--- src/rtl/alu_muldiv_param_if.sv ---
// Handshake and data bundle between the execute-stage controller and alu_muldiv_param.
// Carries no logic, so it adds no latency of its own.
// The master drives the operands and in_valid and must hold them until in_ready is high.
// Ports:
//   master: drives Signal/dataA/dataB/in_valid; observes in_ready, Output, out_valid, busy, done
//   slave : the reverse view, used by the ALU
interface alu_muldiv_param_if #(
    parameter int WIDTH = 32
);
    logic [WIDTH-1:0] dataA;
    logic [WIDTH-1:0] dataB;
    logic [5:0]       Signal;
    logic             in_valid;
    logic             in_ready;
    logic [WIDTH-1:0] Output;
    logic             out_valid;
    logic             busy;
    logic             done;

    modport master (
        output dataA, dataB, Signal, in_valid,
        input  in_ready, Output, out_valid, busy, done
    );

    modport slave (
        input  dataA, dataB, Signal, in_valid,
        output in_ready, Output, out_valid, busy, done
    );
endinterface

--- src/rtl/alu_muldiv_param.sv ---
// Execute-stage ALU: single-cycle AND/OR/ADD/SUB/SLT/SRL/MFHI/MFLO, iterative MULTU (and DIVU) into HI/LO.
// Latency: single-cycle ops are registered 1 cycle; MULTU/DIVU hold busy for WIDTH+1 cycles, then pulse done.
// Backpressure: in_ready = !busy; a held in_valid is accepted only in the first cycle with in_ready high.
// Ports: clk, reset (sync, active-low), bus (alu_muldiv_param_if.slave).
// Optional feature: define ALU_DIVU_EN to build the restoring divider (opcode 27, DIV state).
module alu_muldiv_param #(
    parameter int WIDTH = 32
) (
    input  logic                clk,
    input  logic                reset,
    alu_muldiv_param_if.slave   bus
);
    localparam int SHW = $clog2(WIDTH);
    localparam logic [SHW-1:0] CNT_LAST = SHW'(WIDTH - 1);

    localparam logic [5:0] OP_AND   = 6'd36;
    localparam logic [5:0] OP_OR    = 6'd37;
    localparam logic [5:0] OP_ADD   = 6'd32;
    localparam logic [5:0] OP_SUB   = 6'd34;
    localparam logic [5:0] OP_SLT   = 6'd42;
    localparam logic [5:0] OP_SRL   = 6'd2;
    localparam logic [5:0] OP_MULTU = 6'd25;
`ifdef ALU_DIVU_EN
    localparam logic [5:0] OP_DIVU  = 6'd27;
`endif
    localparam logic [5:0] OP_MFHI  = 6'd16;
    localparam logic [5:0] OP_MFLO  = 6'd18;

    typedef enum logic [1:0] {
        IDLE,
        MUL,
`ifdef ALU_DIVU_EN
        DIV,
`endif
        FIN
    } state_t;

    state_t           state_q, state_d;
    logic [SHW-1:0]   cnt_q, cnt_d;
    // Shared working pair: product {hi,lo} for MULTU, {remainder,quotient} for DIVU.
    logic [WIDTH-1:0] wrk_hi_q, wrk_hi_d;
    logic [WIDTH-1:0] wrk_lo_q, wrk_lo_d;
    logic [WIDTH-1:0] opb_q, opb_d;
    logic [WIDTH-1:0] hi_q, hi_d;
    logic [WIDTH-1:0] lo_q, lo_d;
    logic [WIDTH-1:0] out_q, out_d;
    logic             out_vld_q, out_vld_d;
    logic             done_q, done_d;

    logic             accept;
    logic [WIDTH-1:0] alu_res;
    logic [WIDTH:0]   mul_sum;
`ifdef ALU_DIVU_EN
    logic [WIDTH:0]   div_shift;
    logic [WIDTH:0]   div_diff;
    logic             div_ge;
`endif

    // Single-cycle result; unknown opcodes (and DIVU when not built) read as zero.
    always_comb begin
        alu_res = '0;
        case (bus.Signal)
            OP_AND:  alu_res = bus.dataA & bus.dataB;
            OP_OR:   alu_res = bus.dataA | bus.dataB;
            OP_ADD:  alu_res = bus.dataA + bus.dataB;
            OP_SUB:  alu_res = bus.dataA - bus.dataB;
            OP_SLT:  alu_res = {{(WIDTH-1){1'b0}}, ($signed(bus.dataA) < $signed(bus.dataB))};
            OP_SRL:  alu_res = bus.dataA >> bus.dataB[SHW-1:0];
            OP_MFHI: alu_res = hi_q;
            OP_MFLO: alu_res = lo_q;
            default: alu_res = '0;
        endcase
    end

    always_comb begin
        state_d   = state_q;
        cnt_d     = cnt_q;
        wrk_hi_d  = wrk_hi_q;
        wrk_lo_d  = wrk_lo_q;
        opb_d     = opb_q;
        hi_d      = hi_q;
        lo_d      = lo_q;
        out_d     = out_q;
        out_vld_d = 1'b0;
        done_d    = 1'b0;
        accept    = bus.in_valid && (state_q == IDLE);

        // Shift-add step: add multiplicand when the multiplier LSB is set, then shift {carry,hi,lo} right.
        mul_sum   = {1'b0, wrk_hi_q} + (wrk_lo_q[0] ? {1'b0, opb_q} : '0);
`ifdef ALU_DIVU_EN
        // Restoring step: bring the next dividend bit into the remainder, subtract if it fits.
        // With a zero divisor every step "fits", giving quotient all ones and remainder = dividend.
        div_shift = {wrk_hi_q, wrk_lo_q[WIDTH-1]};
        div_ge    = div_shift >= {1'b0, opb_q};
        div_diff  = div_shift - {1'b0, opb_q};
`endif

        case (state_q)
            IDLE: begin
                if (accept) begin
                    if (bus.Signal == OP_MULTU) begin
                        state_d  = MUL;
                        cnt_d    = '0;
                        wrk_hi_d = '0;
                        wrk_lo_d = bus.dataA;
                        opb_d    = bus.dataB;
`ifdef ALU_DIVU_EN
                    end else if (bus.Signal == OP_DIVU) begin
                        state_d  = DIV;
                        cnt_d    = '0;
                        wrk_hi_d = '0;
                        wrk_lo_d = bus.dataA;
                        opb_d    = bus.dataB;
`endif
                    end else begin
                        out_d     = alu_res;
                        out_vld_d = 1'b1;
                    end
                end
            end
            MUL: begin
                {wrk_hi_d, wrk_lo_d} = {mul_sum, wrk_lo_q[WIDTH-1:1]};
                cnt_d = cnt_q + SHW'(1);
                if (cnt_q == CNT_LAST) state_d = FIN;
            end
`ifdef ALU_DIVU_EN
            DIV: begin
                wrk_hi_d = div_ge ? div_diff[WIDTH-1:0] : div_shift[WIDTH-1:0];
                wrk_lo_d = {wrk_lo_q[WIDTH-2:0], div_ge};
                cnt_d    = cnt_q + SHW'(1);
                if (cnt_q == CNT_LAST) state_d = FIN;
            end
`endif
            FIN: begin
                hi_d    = wrk_hi_q;
                lo_d    = wrk_lo_q;
                done_d  = 1'b1;
                state_d = IDLE;
            end
            default: state_d = IDLE;
        endcase
    end

    always_ff @(posedge clk) begin
        if (!reset) begin
            state_q   <= IDLE;
            cnt_q     <= '0;
            wrk_hi_q  <= '0;
            wrk_lo_q  <= '0;
            opb_q     <= '0;
            hi_q      <= '0;
            lo_q      <= '0;
            out_q     <= '0;
            out_vld_q <= 1'b0;
            done_q    <= 1'b0;
        end else begin
            state_q   <= state_d;
            cnt_q     <= cnt_d;
            wrk_hi_q  <= wrk_hi_d;
            wrk_lo_q  <= wrk_lo_d;
            opb_q     <= opb_d;
            hi_q      <= hi_d;
            lo_q      <= lo_d;
            out_q     <= out_d;
            out_vld_q <= out_vld_d;
            done_q    <= done_d;
        end
    end

    assign bus.in_ready  = (state_q == IDLE);
    assign bus.busy      = (state_q != IDLE);
    assign bus.Output    = out_q;
    assign bus.out_valid = out_vld_q;
    assign bus.done      = done_q;
endmodule

--- src/flat_wrapper.sv ---
// flat-port wrapper written by rule: the top's interface ports become plain ports
module alu_muldiv_param_flat 
#(
    parameter int WIDTH = 32
)
  (clk, reset, bus_dataA, bus_dataB, bus_Signal, bus_in_valid, bus_in_ready, bus_Output, bus_out_valid, bus_busy, bus_done);
  alu_muldiv_param_if #(.WIDTH(WIDTH)) bus_i ();
  input  logic clk;
  input  logic reset;
  input wire logic [$bits(bus_i.dataA)-1:0] bus_dataA;
  input wire logic [$bits(bus_i.dataB)-1:0] bus_dataB;
  input wire logic [$bits(bus_i.Signal)-1:0] bus_Signal;
  input wire logic [$bits(bus_i.in_valid)-1:0] bus_in_valid;
  output wire logic [$bits(bus_i.in_ready)-1:0] bus_in_ready;
  output wire logic [$bits(bus_i.Output)-1:0] bus_Output;
  output wire logic [$bits(bus_i.out_valid)-1:0] bus_out_valid;
  output wire logic [$bits(bus_i.busy)-1:0] bus_busy;
  output wire logic [$bits(bus_i.done)-1:0] bus_done;
  assign bus_i.dataA = bus_dataA;
  assign bus_i.dataB = bus_dataB;
  assign bus_i.Signal = bus_Signal;
  assign bus_i.in_valid = bus_in_valid;
  assign bus_in_ready = bus_i.in_ready;
  assign bus_Output = bus_i.Output;
  assign bus_out_valid = bus_i.out_valid;
  assign bus_busy = bus_i.busy;
  assign bus_done = bus_i.done;
  alu_muldiv_param #(.WIDTH(WIDTH)) u_core (.clk(clk), .reset(reset), .bus(bus_i));
endmodule
--- config.mk ---
export PLATFORM = asap7
export DESIGN_NAME = alu_muldiv_param_flat
export DESIGN_NICKNAME = d
export VERILOG_FILES = /design/src/rtl/alu_muldiv_param_if.sv /design/src/rtl/alu_muldiv_param.sv /design/src/flat_wrapper.sv
export SDC_FILE = /design/constraint.sdc
export NUM_CORES = 1
export LEC_CHECK = 0
export ABC_AREA = 1
export BUFFER_PORTS_ARGS = -buffer_cell BUFx2_ASAP7_75t_R
export CORE_MARGIN = 1
export CORE_UTILIZATION = 63
export CORNER = BC
export DETAILED_ROUTE_END_ITERATION = 8
export PLACE_DENSITY = 0.86
export SYNTH_ARGS = -nofsm -noshare
export SYNTH_HDL_FRONTEND = slang
export SYNTH_SLANG_ARGS = --single-unit
--- constraint.sdc ---
# times in ps, capacitances in fF
create_clock -name clk -period 385 [get_ports clk]
set_clock_uncertainty 20 [all_clocks]
set_input_delay 19.25 -clock clk [delete_from_list [all_inputs] [get_ports clk]]
set_output_delay 19.25 -clock clk [all_outputs]
set_load 0.5 [all_outputs]
== Word level (Yosys, flattened, before mapping) ==
Cells that the tools add are included.

* RAM bits: 0
* ROM bits: 0
* Memories: 0
* Bits in latches: 0
* Register bits: 201
* Logic and storage cells: 60
* Output and inout port bits: 36
* Bits of input ports: 73

* Magnitude comparators: 1
* Equal/unequal tests: 15
* Reduce and logical (&&, ||, !) cells: 9
* Shift operators: 1
* Div/mod/pow operators: 0
* Multiply operators: 0
* Multiplexer cells: 17
* Bitwise gates (word level): 3
* $add $sub $neg: 4

{| class="wikitable"
|+ Operators by type and width
! operator !! number
|-
| 32-bit one-hot mux with 8 select lines || 1
|-
| 32-bit two-way mux || 5
|-
| 32-bit one-hot mux with 2 select lines || 2
|-
| 32-bit by 33-bit adder with 33-bit output || 1
|-
| 32-bit adder || 1
|-
| 32-bit AND || 1
|-
| 32-bit less-than comparator || 1
|-
| 32-bit OR || 1
|-
| 32-bit by 5-bit >> shifter with 32-bit output || 1
|-
| 32-bit subtractor || 1
|-
| 6-bit equality test (second input constant) || 5
|-
| 6-bit by 5-bit equality test with 1-bit output (second input constant) || 3
|-
| 3-bit AND reduction || 5
|-
| 5-bit two-way mux || 2
|-
| 5-bit one-hot mux with 2 select lines || 1
|-
| 6-bit by 2-bit equality test with 1-bit output (second input constant) || 1
|-
| 2-bit two-way mux || 3
|-
| 2-bit by 1-bit != test with 1-bit output (second input constant) || 3
|-
| 5-bit by 1-bit adder with 5-bit output (second input constant) || 1
|-
| 5-bit equality test (second input constant) || 1
|-
| 2-bit one-hot mux with 2 select lines || 1
|-
| 2-bit nonzero test || 2
|-
| 2-bit by 1-bit equality test with 1-bit output (second input constant) || 1
|-
| 2-bit equality test (second input constant) || 1
|-
| 4 further kinds || 5
|}

== Logic depth before layout (Yosys ltp) ==
Gate-level depths: netlist (run 1).

* Word-level depth: 4
* Mapped depth: 17
* Mapped depth without buffers: 16

== Worst setup path before layout (run 1) ==
OpenSTA, ideal clock, no wires.

* Path type: input to register
* From: input port bus_dataA[10]
* To: register u_core.out_q[0], in the netlist u_core.bus.Output[0]
* Required time: 349.6 ps
* Stages: 16
* Slack: 68.7 ps
* Arrival time: 280.9 ps
* Library setup time: 15.4 ps
* Path buffers: 1
* Cells stage by stage: BUFx2 -> XOR2x2 -> NOR2x1 -> INVx1 -> NOR2x1 -> NAND2x1 -> NOR2x1 -> OAI21x1 -> NAND2x1 -> AOI21x1 -> FAx1 -> OR5x1 -> OA21x2 -> AND3x1 -> AND2x2 -> AOI21x1

* Cells in the longest elaborated chain, start to end: 2
* Elaborated cells between the ends (all ways): 3
* Classes of those cells: order compare: 1; shift: 1; mux: 1

{| class="wikitable"
|+ Ends and longest elaborated chain
! item !! line !! text
|-
| start, declared || flat_wrapper.sv:10 || <nowiki>input wire logic [$bits(bus_i.dataA)-1:0] bus_dataA;</nowiki>
|-
| 32-bit less-than comparator / 32-bit by 5-bit >> shifter with 32-bit output (equally long branches) || alu_muldiv_param.sv:67, alu_muldiv_param.sv:68 ||
|-
| 32-bit one-hot mux with 8 select lines * || alu_muldiv_param.sv:62 || <nowiki>case (bus.Signal)</nowiki>
|-
| end signal, assigned || alu_muldiv_param.sv:164 || <nowiki>out_q <= out_d;</nowiki>
|-
| end, declared || alu_muldiv_param.sv:46 || <nowiki>logic [WIDTH-1:0] out_q, out_d;</nowiki>
|}

Every way passes the cells marked *; elsewhere a longest branch is shown, timed or not.
A chain may end at the register's enable or synchronous reset.

== Final worst setup path (run 1) ==
* From: register u_core.wrk_lo_q[0]
* To: register u_core.wrk_hi_q[15]

* Cells in the longest elaborated chain, start to end: 3

{| class="wikitable"
|+ Ends and longest elaborated chain
! item !! line !! text
|-
| start, declared || alu_muldiv_param.sv:42 || <nowiki>logic [WIDTH-1:0] wrk_lo_q, wrk_lo_d;</nowiki>
|-
| start signal, assigned || alu_muldiv_param.sv:160 || <nowiki>wrk_lo_q <= wrk_lo_d;</nowiki>
|-
| 32-bit two-way mux || alu_muldiv_param.sv:89 || <nowiki>mul_sum = {1'b0, wrk_hi_q} + (wrk_lo_q[0] ? {1'b0, opb_q} : '0);</nowiki>
|-
| 32-bit by 33-bit adder with 33-bit output || alu_muldiv_param.sv:89 ||
|-
| 32-bit one-hot mux with 2 select lines || alu_muldiv_param.sv:98 || <nowiki>case (state_q)</nowiki>
|-
| end signal, assigned || alu_muldiv_param.sv:159 || <nowiki>wrk_hi_q <= wrk_hi_d;</nowiki>
|-
| end, declared || alu_muldiv_param.sv:41 || <nowiki>logic [WIDTH-1:0] wrk_hi_q, wrk_hi_d;</nowiki>
|}

Every way passes these cells.

==> impl_metrics.csv, run 1 <==
group,metric,value,unit
setup_path,cp_cell_sequence,"BUFx3, NOR2x1, FAx1, NOR2x1, NAND2x2, NAND2x2, AOI21x1, INVx2, NAND2x1, AND3x1, OAI21x1, AOI21x1",
timing,timing.final.crit_period,335.7,ps
setup_path,slowest_stage,"DFFHQNx1",
clock_tree,clockBufferDepth,3,
floorplan,initial_utilization,63.48,%
timing,max_slew_margin,23.70,%
setup_path,worst_setup_path_end_kind,"flip-flop",
floorplan,row_count,82,
setup_path,slowest_delay,64,ps
floorplan,dieArea,589.4,um2
timing,final-hold-violation-count,1,
clock_tree,clkLatencyLatePin,66,ps
clock_tree,cts_repair_resize_count,0,
placement,dp_slack,42.05,ps
clock_tree,cts-root-buf,"BUFx8",
setup_path,crit_family,"simple AND/OR/NAND/NOR gates",
timing,tightest_slew,244.1,ps
placement,place_area,318.4,um2
layout,fin_nets,3123,
grt,grt.overflow.total,0,
logic_synthesis,syn_avg_cell_area,0.1087,um2
job,maxCapViolCount,0,
logic_synthesis,synth_top_area_share,18.75,%
grt,grt_pass1_vias,23919,
setup_path,worstPathArrival,367,ps
logic_synthesis,yosysWarnings,1,
floorplan,die_height,24.28,um
floorplan,die_w,24.28,um
outcome,violations,"negative hold slack",
pwr,cellLeakagePower,214.3,nW
routing,wl,8.482,mm
clock_tree,htreeDepth,1,
timing,whs,-0.6999,ps
layout,diodes,0,
layout,areaGrowthSynthToFinish,7.326,%
routing,num_vias,26076,
timing,finalSetupViolations,0,
timing,max_freq,2.979,GHz
grt,grt_usage,17.05,%
placement,portBuffers,108,
placement,gp_congestion,0.7378,
placement,dp_hpwl,6.730,mm
routing,ant_nets,0,
logic_synthesis,synth-seq-cells,201,
layout,drive_gt1_share,26.85,%
floorplan,ioPinCount,109,
logic_synthesis,synth_area_leaders,"DFFHQNx1 (19%), AOI21x1 (13%), NAND2x1 (11%), NOR2x1 (9.3%), OAI21x1 (8.3%)",
setup_path,critPathLaunchType,"flip-flop",
pwr,p_per_area,7177,nW/um2
routing,detail_route.first_pass.iterations,4,
grt,grt_pass1_wl,12.71,mm
timing,fin_crit_sh,87.20,%
layout,fin_area,335.6,um2
pwr,ir_worst_vdd,0.004037,V
routing,viasPerCell,8.103,
logic_synthesis,syn-num-nets,2954,
clock_tree,cts_sinks,201,
clock_tree,path_clk_slew,16,ps
logic_synthesis,seq_area_frac_synth,18.75,%
logic_synthesis,syn_inst,2877,
hold_path,hold_class,"input pin to flip-flop",
logic_synthesis,yosysUniqueCellTypes,38,
outcome,status,"finished with violations",
setup_path,timing_worst_setup_path_type,"flip-flop to flip-flop",
routing,wl_per_cell,2.636,um
clock_tree,cts_tree,"built",
timing,layout_setup_ws,49.30,ps
grt,grt_start_max_net_pins,94,
routing,drc,0,
logic_synthesis,synth_top_area_cell,"DFFHQNx1",
setup_path,critPathMaxFanout,9,
setup_path,path_buf_inv,2,
timing,rsz0062_at_grt,"no",
floorplan,core_area,492.6,um2
clock_tree,cts_made_buffers,14,
timing,fin_tns_setup,0,ps
timing,drv_slew,0,
logic_synthesis,syn_area,312.7,um2
setup_path,required,416,ps
routing,drtIter0Drc,513,
## cells in the mapped netlist
cell type,instances
AND3x1,37
AND4x1,12
NAND2x1,406
OR4x1,4
AO21x1,178
OA211x2,73
NOR2x2,17
XNOR2x2,26
OR3x1,6
AOI22x1,6
MAJx2,10
AOI211x1,15
BUFx12f,2
XOR2x2,78
NOR2x1,332
AOI221x1,1
INVx1,384
AOI21x1,355
NAND2x2,9
AO221x1,1
BUFx5,1
XOR2x1,1
OA21x2,134
BUFx2,135
DFFHQNx1,201
AO32x1,3
FAx1,4
OR2x2,38
OAI22x1,16
BUFx6f,2
OA22x2,9
INVx2,10
AND2x2,94
NAND3x1,29
OR5x1,2
AND2x4,1
OAI21x1,222
NOR3x1,23
## per-layer routing
layer / wire length, um / up-vias / GRT usage, %
M3: 4181 / 2185 / 35.81
M6: 2 / 0 / 0
M2: 2529 / 13855 / 36.75
M7: 0 / - / 0
M5: 444 / 5 / 5.719
M4: 1324 / 314 / 4.556
M1: - / 9717 / -
## worst paths after layout
path	start	endpoint	slack, ps	cells after the start
min reg2reg	u_core.wrk_hi_q[31]	u_core.wrk_hi_q[31]	17	1
max reg2reg	u_core.wrk_lo_q[0]	u_core.wrk_hi_q[15]	49	12
max	u_core.wrk_lo_q[0]	u_core.wrk_hi_q[15]	49	12
min	reset	u_core.cnt_q[2]	-0.7	3
## state kept, by name (all words and copies together), names as in the netlist
register and cells:
u_core.wrk_lo_q 32, u_core.hi_q 32, u_core.cnt_q 5, u_core.wrk_hi_q 32, u_core.state_q 2, u_core.opb_q 32, u_core.bus.Output 32, u_core.bus.done 1
u_core.lo_q 32, u_core.bus.out_valid 1
## worst reg2reg max path: cells and delay by family (launching register included)
family / cells / stage delay, ps
flops: 1 / 64
simple gates: 6 / 117
buf+inv: 2 / 44
fa+ha+maj: 1 / 38
compound gates: 3 / 40
## report_power, final
part / switching [W] / internal (W) / total [W]
Sequential: 0.0000145 / 0.000830 / 0.000844
Clock: 0.000342 / 0.000358 / 0.000700
Combinational: 0.000537 / 0.000327 / 0.000864
Total: 0.000894 / 0.00151 / 0.00241
## metrics by stage
| stage | hold WS, ps | cells | power, W | util [%] |
|---|---|---|---|---|
| final | -0.6999 | 3218 | 0.002409 | 68.13 |
| after CTS | 0.006460 | 3218 | 0.002391 | 68.13 |
| after global routing | 1.242 | 3218 | 0.002451 | 68.13 |
| after floorplan | 2.041 | 2877 | 0.001565 | - |
| after detailed placement | 16.59 | 3046 | 0.001683 | 64.64 |
| after global placement | 15.98 | 3046 | 0.001675 | 64.64 |
## layout by cell type, fill, tap and decap left out, drive strengths merged, types with 23 or more instances in the layout
| master | n |
|---|---|
| NAND3 | 29 |
| BUF | 309 |
| XOR2 | 79 |
| AND2 | 95 |
| NOR3 | 23 |
| AOI21 | 355 |
| AND3 | 37 |
| DFFHQN | 201 |
| OA21 | 134 |
| XNOR2 | 26 |
| OR2 | 38 |
| OA211 | 73 |
| NAND2 | 415 |
| NOR2 | 349 |
| OAI21 | 222 |
| AO21 | 178 |
| INV | 398 |
## area by class of cell
type	instances	area (um2)
Inverter	394	17.41
Fill cell	2418	157.0
Clock buffer	16	4.607
Clock inverter	8	1.779
Timing Repair Buffer	293	22.37
Tap cell	164	4.782
Multi-Input combinational cell	2142	226.0
Sequential cell	201	58.61
## cell families (layout without fill, tap and decap cells)
group / Yosys count / count (layout) / synth area share [%]
AOI/OAI and AO/OA: 1013 / 1013 / 36.11
DFF: 201 / 201 / 18.75
xor gates and xnor gates: 105 / 105 / 5.391
buffers and inverters: 534 / 711 / 9.004
and+or+nand+nor: 1010 / 1010 / 30.07
adders and majority gates: 14 / 14 / 0.6808
## repair_timing
| action | in CTS | in global routing |
|---|---|---|
| setup buffers | 0 | 0 |
| endpoints found under the hold margin | 115 | 0 |
| hold buffers | 148 | 0 |
No activity file was read; power rests on OpenSTA's default activity.
==> run 2, diff against run 1 <==
--- a/config.mk
+++ b/config.mk
@@ -11,6 +11,7 @@
 export CORE_UTILIZATION = 63
 export CORNER = BC
 export DETAILED_ROUTE_END_ITERATION = 8
+export HOLD_SLACK_MARGIN = 6.0
 export PLACE_DENSITY = 0.86
 export SYNTH_ARGS = -nofsm -noshare
 export SYNTH_HDL_FRONTEND = slang
==> run 2 against run 1 <==
- the run now ends clean
- routed wire length rose by 1.2%
- non-clock buffer count rose by 38
- die area did not move
- power rose by 0.42%
- first-iteration DRC count fell by 13%
- combinational power rose by 1%
- utilization rose by 0.56 points
- register-to-register slack barely moved
- via count rose by 1.1%
- fmax fell by 0.28%
==> impl_metrics.csv, run 2 (synthesis gave the netlist of run 1 again) <==
group,metric,value,unit
outcome,status,"completed",
clock_tree,cts_sinks,201,
layout,layout_common_cells,"NAND2x1 (405), INVx1 (382), AOI21x1 (355)",
grt,grt_usage,17.23,%
floorplan,dieArea,589.4,um2
pwr,clockPowerShare,28.9,%
floorplan,core_area,492.6,um2
grt,grt_pass1_vias,24131,
grt,grt.overflow.total,0,
timing,finalSetupViolations,0,
layout,n_fill_cell,2398,
floorplan,die_height,24.28,um
routing,viasPerCell,8.095,
placement,gp_congestion,0.7378,
timing,rsz0062_at_grt,"no",
timing,tightest_slew,219.9,ps
pwr,power.internal,0.001522,W
routing,drtIter0Drc,444,
placement,dp_hpwl,6.730,mm
grt,grt_pass1_wl,12.83,mm
timing,fin_tns_setup,0,ps
pwr,p_seq_share,34.9,%
setup_path,worstPathArrival,367,ps
clock_tree,clockBufferDepth,3,
grt,use_m2,37.06,%
pwr,p_per_area,7148,nW/um2
routing,wl_per_cell,2.637,um
hold_path,hold_class,"input pin to flip-flop",
setup_path,critPathMaxFanout,9,
floorplan,initial_utilization,63.48,%
clock_tree,path_clk_slew,15,ps
pwr,power,0.002419,W
clock_tree,cts_tree,"built",
placement,portBuffers,108,
pwr,sw_frac_of_total,37.05,%
setup_path,required,415,ps
routing,drc,0,
timing,drv_slew,0,
clock_tree,cts_repair_resize_count,0,
routing,ant_nets,0,
floorplan,row_count,82,
layout,layout_commonest_cell,"NAND2x1",
floorplan,ioPinCount,109,
timing,max_freq,2.971,GHz
clock_tree,htreeDepth,1,
timing,timing.final.crit_period,336.6,ps
pwr,p_switching,0.0008961,W
job,maxCapViolCount,0,
routing,num_vias,26356,
layout,areaGrowthSynthToFinish,8.212,%
layout,fin_nets,3161,
pwr,cellLeakagePower,216.0,nW
clock_tree,cts-root-buf,"BUFx8",
timing,max_slew_margin,31.27,%
routing,wl,8.585,mm
floorplan,die_w,24.28,um
grt,grt_start_max_net_pins,94,
clock_tree,cts_made_buffers,14,
timing,final-hold-violation-count,0,
grt,grtUsagem4,5.063,%
routing,detail_route.first_pass.iterations,4,
setup_path,worst_setup_path_end_kind,"flip-flop",
clock_tree,clkLatencyLatePin,65,ps
setup_path,critPathLaunchType,"flip-flop",
pwr,comb_power_share,36.2,%
grt,busiest_layer,"M2",
layout,diodes,0,
grt,use_m3,35.83,%
layout,drive_gt1_share,27.75,%
timing,fin_crit_sh,87.44,%
setup_path,timing_worst_setup_path_type,"flip-flop to flip-flop",
pwr,ir_worst_vdd,0.004576,V
-- run 2: cell types whose count changed in the layout (fill, tap and decap cells not counted) --
cell | before | now
BUFx2 | 256 | 294
-- run 2: layer usage --
layer  wire length [um]  part of all wire [%]
M2                 2532                    29
M3                 4192                    49
M4                 1395                    16
M5                  451                   5.3
M6                   14                  0.16
M7                    0                     0
-- run 2: power by group through the flow --
stage               combinational, W  clock [W]  sequential [W]
detailed placement          0.000812          0        0.000872
CTS                         0.000858   0.000697        0.000846
finish                      0.000875   0.000699        0.000845
floorplan                   0.000697          0        0.000868
global placement            0.000803          0        0.000871
global route                0.000899   0.000719        0.000845
-- run 2: worst max-delay path: stages (launching register included) --
cell      delay (ps)
DFFHQNx1          64
BUFx3             32
NOR2x1            27
FAx1              37
NOR2x1            22
NAND2x2           19
NAND2x2           13
AOI21x1           20
INVx2             10
NAND2x1           12
AND3x1            21
OAI21x1            8
AOI21x1           12
-- run 2: area by class of cell --
class | count | area [um2] | share of cell area (%)
tap | 164 | 4.782 | 1.413
inverter | 394 | 17.41 | 5.145
timing repair buffer | 331 | 25.14 | 7.429
multi-input combinational | 2142 | 226.0 | 66.80
clock inverter | 8 | 1.779 | 0.5257
sequential | 201 | 58.61 | 17.32
clock buffer | 16 | 4.607 | 1.362
-- run 2: path summary, 6_finish.rpt --
| check | cells after the start | start | slack (ps) | endpoint |
|---|---|---|---|---|
| worst min-delay path | 6 | bus_dataB[31] | 6 | u_core.opb_q[31] |
| worst max-delay path | 12 | u_core.wrk_lo_q[0] | 48 | u_core.wrk_hi_q[15] |
| worst min register to register | 1 | u_core.wrk_hi_q[31] | 17 | u_core.wrk_hi_q[31] |
| worst max register to register | 12 | u_core.wrk_lo_q[0] | 48 | u_core.wrk_hi_q[15] |
-- run 2: timing repair --
| item | in CTS | in global routing |
|---|---|---|
| setup endpoints to repair | 0 | 0 |
| hold endpoints to repair | 120 | 0 |
| hold buffers | 186 | 0 |
| setup buffers | 0 | 0 |
-- run 2: through the flow --
step	std cells	hold slack [ps]	util, %	area (um2)	setup WS (ps)
after floorplan	2877	2.041	-	312.7	68.72
after global placement	3046	15.98	64.64	318.4	43.41
after detailed placement	3046	16.59	64.64	318.4	42.05
after CTS	3256	6.069	68.69	338.3	53.92
after global routing	3256	7.232	68.69	338.3	41.92
final	3256	6.338	68.69	338.3	48.36
==> run 3, diff against run 2 <==
--- a/config.mk
+++ b/config.mk
@@ -5,14 +5,13 @@
 export SDC_FILE = /design/constraint.sdc
 export NUM_CORES = 1
 export LEC_CHECK = 0
-export ABC_AREA = 1
 export BUFFER_PORTS_ARGS = -buffer_cell BUFx2_ASAP7_75t_R
 export CORE_MARGIN = 1
 export CORE_UTILIZATION = 63
 export CORNER = BC
 export DETAILED_ROUTE_END_ITERATION = 8
 export HOLD_SLACK_MARGIN = 6.0
-export PLACE_DENSITY = 0.86
+export PLACE_DENSITY = 0.87
 export SYNTH_ARGS = -nofsm -noshare
 export SYNTH_HDL_FRONTEND = slang
 export SYNTH_SLANG_ARGS = --single-unit
==> run 3 against run 2 <==
- via count down 8.4%
- synthesized cell count down 22%
- critical path depth up 1
- clock-buffer cell count up 23
- first-iteration DRC count up 63%
- global-route usage up 0.83 points
- combinational power down 24%
- routed wire length down 9.0%
- utilization up 3.2 points
- synthesized area down 16%
- critical endpoint is now u_core.wrk_hi_q[23]
- largest cell class unchanged
- largest power group is now registers
==> impl_metrics.csv, run 3 <==
group,metric,value,unit
layout,diodes,0,
timing,final-hold-violation-count,0,
grt,grt_pass1_vias,21613,
layout,register_area,58.63,um2
logic_synthesis,synth_top_area_cell,"DFFHQNx1",
logic_synthesis,yosysMostFrequentCell,"OA211x2",
layout,n_fill_cell,1783,
routing,drc,0,
floorplan,die_w,22.47,um
floorplan,row_count,75,
layout,drive_gt1_share,50.68,%
routing,wl_per_cell,2.876,um
grt,grtUsagem4,5.100,%
clock_tree,cts_sinks,201,
grt,grt_pass1_wl,11.70,mm
placement,gp_congestion,0.6688,
logic_synthesis,syn_inst,2253,
routing,viasPerCell,8.882,
routing,num_vias,24132,
setup_path,slowest_delay,42,ps
floorplan,die_height,22.47,um
layout,fin_util,71.84,%
clock_tree,clkLatencyLatePin,74,ps
clock_tree,cts-root-buf,"BUFx4",
timing,finalSetupViolations,0,
grt,busiest_layer,"M2",
floorplan,ioPinCount,109,
timing,timing.final.crit_period,368.3,ps
layout,layout_common_cells,"BUFx2 (348), OA211x2 (241), INVx1 (201)",
setup_path,worstPathArrival,413,ps
routing,drtIter0Drc,724,
layout,layout_commonest_cell,"BUFx2",
clock_tree,cts_repair_resize_count,0,
routing,ant_nets,0,
grt,use_m3,37.29,%
logic_synthesis,syn_avg_cell_area,0.1172,um2
timing,max_slew_margin,44.98,%
logic_synthesis,yosysWarnings,1,
clock_tree,path_clk_slew,13,ps
floorplan,dieArea,504.9,um2
setup_path,timing_worst_setup_path_type,"flip-flop to flip-flop",
grt,grt_usage,18.06,%
clock_tree,cts_tree,"built",
logic_synthesis,synth-seq-cells,201,
timing,layout_setup_ws,16.73,ps
placement,dp_cells,2439,
setup_path,critPathMaxFanout,8,
timing,tightest_slew,176.1,ps
logic_synthesis,synth_area_leaders,"DFFHQNx1 (22%), OA211x2 (11%), NAND2x1 (6.5%), AO21x1 (6.2%), OA21x2 (5.5%)",
layout,fin_cells,2717,
layout,fin_nets,2629,
placement,dp_slack,-5.386,ps
setup_path,critPathLaunchType,"flip-flop",
hold_path,hold_class,"input pin to flip-flop",
clock_tree,clockBufferDepth,3,
floorplan,initial_utilization,63.86,%
timing,drv_slew,0,
clock_tree,cts_made_buffers,24,
setup_path,worst_setup_path_end_kind,"flip-flop",
pwr,p_per_area,7448,nW/um2
setup_path,slowest_stage,"DFFHQNx2",
grt,grt_start_max_net_pins,125,
placement,portBuffers,108,
floorplan,core_area,413.3,um2
timing,rsz0062_at_grt,"no",
setup_path,cp_cell_sequence,"BUFx3, NOR2x2, FAx1, AOI21x1, OA211x2, OA21x2, AO32x1, AO21x1, AO21x1, AO221x1, AO221x1, XOR2x2, AO32x1",
job,maxCapViolCount,0,
clock_tree,htreeDepth,1,
timing,max_freq,2.715,GHz
logic_synthesis,synth_top_area_share,22.20,%
layout,areaGrowthSynthToFinish,12.50,%
routing,wl,7.815,mm
outcome,status,"completed",
timing,fin_crit_sh,95.65,%
logic_synthesis,syn_area,264.0,um2
pwr,cellLeakagePower,198.2,nW
pwr,ir_worst_vdd,0.005003,V
layout,multi_input_area,182.1,um2
placement,dp_hpwl,5.508,mm
setup_path,required,430,ps
logic_synthesis,yosysUniqueCellTypes,44,
logic_synthesis,synthTopCellsByCount,"OA211x2 (241), INVx1 (203), DFFHQNx1 (201)",
logic_synthesis,seq_area_frac_synth,22.20,%
grt,use_m2,38.47,%
routing,detail_route.first_pass.iterations,5,
logic_synthesis,syn-num-nets,2330,
grt,grt.overflow.total,0,
logic_synthesis,synthFlopType,"DFFHQNx1",
logic_synthesis,async_flop_share,0,%
==> run 3: final cells by class <==
class                      count  area share (%)
tap                          150           1.473
sequential                   201           19.74
inverter                     204           3.019
clock buffer                  39           2.170
multi-input combinational   1655           61.34
timing repair buffer         466           12.21
clock inverter                 2         0.04910
==> run 3: where the power goes <==
group	total [W]	leakage (nW)	switching [W]	internal, W
registers	0.000812	33.1	0.00000775	0.000805
clock network	0.000733	5.70	0.000303	0.000430
logic	0.000666	159	0.000332	0.000334
==> run 3: logic make-up after synthesis <==
logic type | share of synthesized area (%)
buf+inv | 8.876
simple gates | 21.87
fa+ha+maj | 2.795
xor+xnor | 6.518
flops | 22.20
compound gates | 37.74
==> run 3: through the flow <==
step                      TNS, ps  power [W]  hold WS, ps  area [um2]
after floorplan            -87.99   0.001320        10.33       265.0
after global placement     -2.222   0.001427        20.30       273.1
after detailed placement   -5.386   0.001433        20.59       273.1
after CTS                       0   0.002195        6.015       297.0
after global routing            0   0.002249        8.279       297.0
final                           0   0.002212        9.773       297.0
==> run 3: worst max-delay path: cells and delay by family, from the launching register on <==
| family | cells | cell delay [ps] |
|---|---|---|
| XOR/XNOR | 1 | 24 |
| flip-flops | 1 | 42 |
| adder cells (fa/ha/maj) | 1 | 37 |
| AO/OA/AOI/OAI | 9 | 196 |
| AND/OR/NAND/NOR | 1 | 12 |
| buffers and inverters | 1 | 22 |
==> run 3: what timing repair did <==
| action | 4_1_cts | 5_1_grt |
|---|---|---|
| hold endpoints to repair | 148 | 0 |
| hold buffers | 237 | 0 |
| endpoints found under the setup margin | 0 | 0 |
| setup buffers | 0 | 0 |
==> run 3: routing by layer <==
metal  wire [um]  share of wire [%]
M2          2124                 27
M3          3761                 48
M4          1398                 18
M5           501                6.4
M6            21               0.27
M7             8               0.10
==> run 3: worst paths after layout <==
| check | start | depth (start not counted) | slack (ps) | endpoint |
|---|---|---|---|---|
| worst max-delay path | u_core.wrk_lo_q[0] | 13 | 17 | u_core.wrk_hi_q[23] |
| worst min-delay path | bus_dataB[9] | 6 | 10 | u_core.opb_q[9] |
| worst max register to register | u_core.wrk_lo_q[0] | 13 | 17 | u_core.wrk_hi_q[23] |
| worst min register to register | u_core.bus.Output[12] | 1 | 21 | u_core.bus.Output[12] |
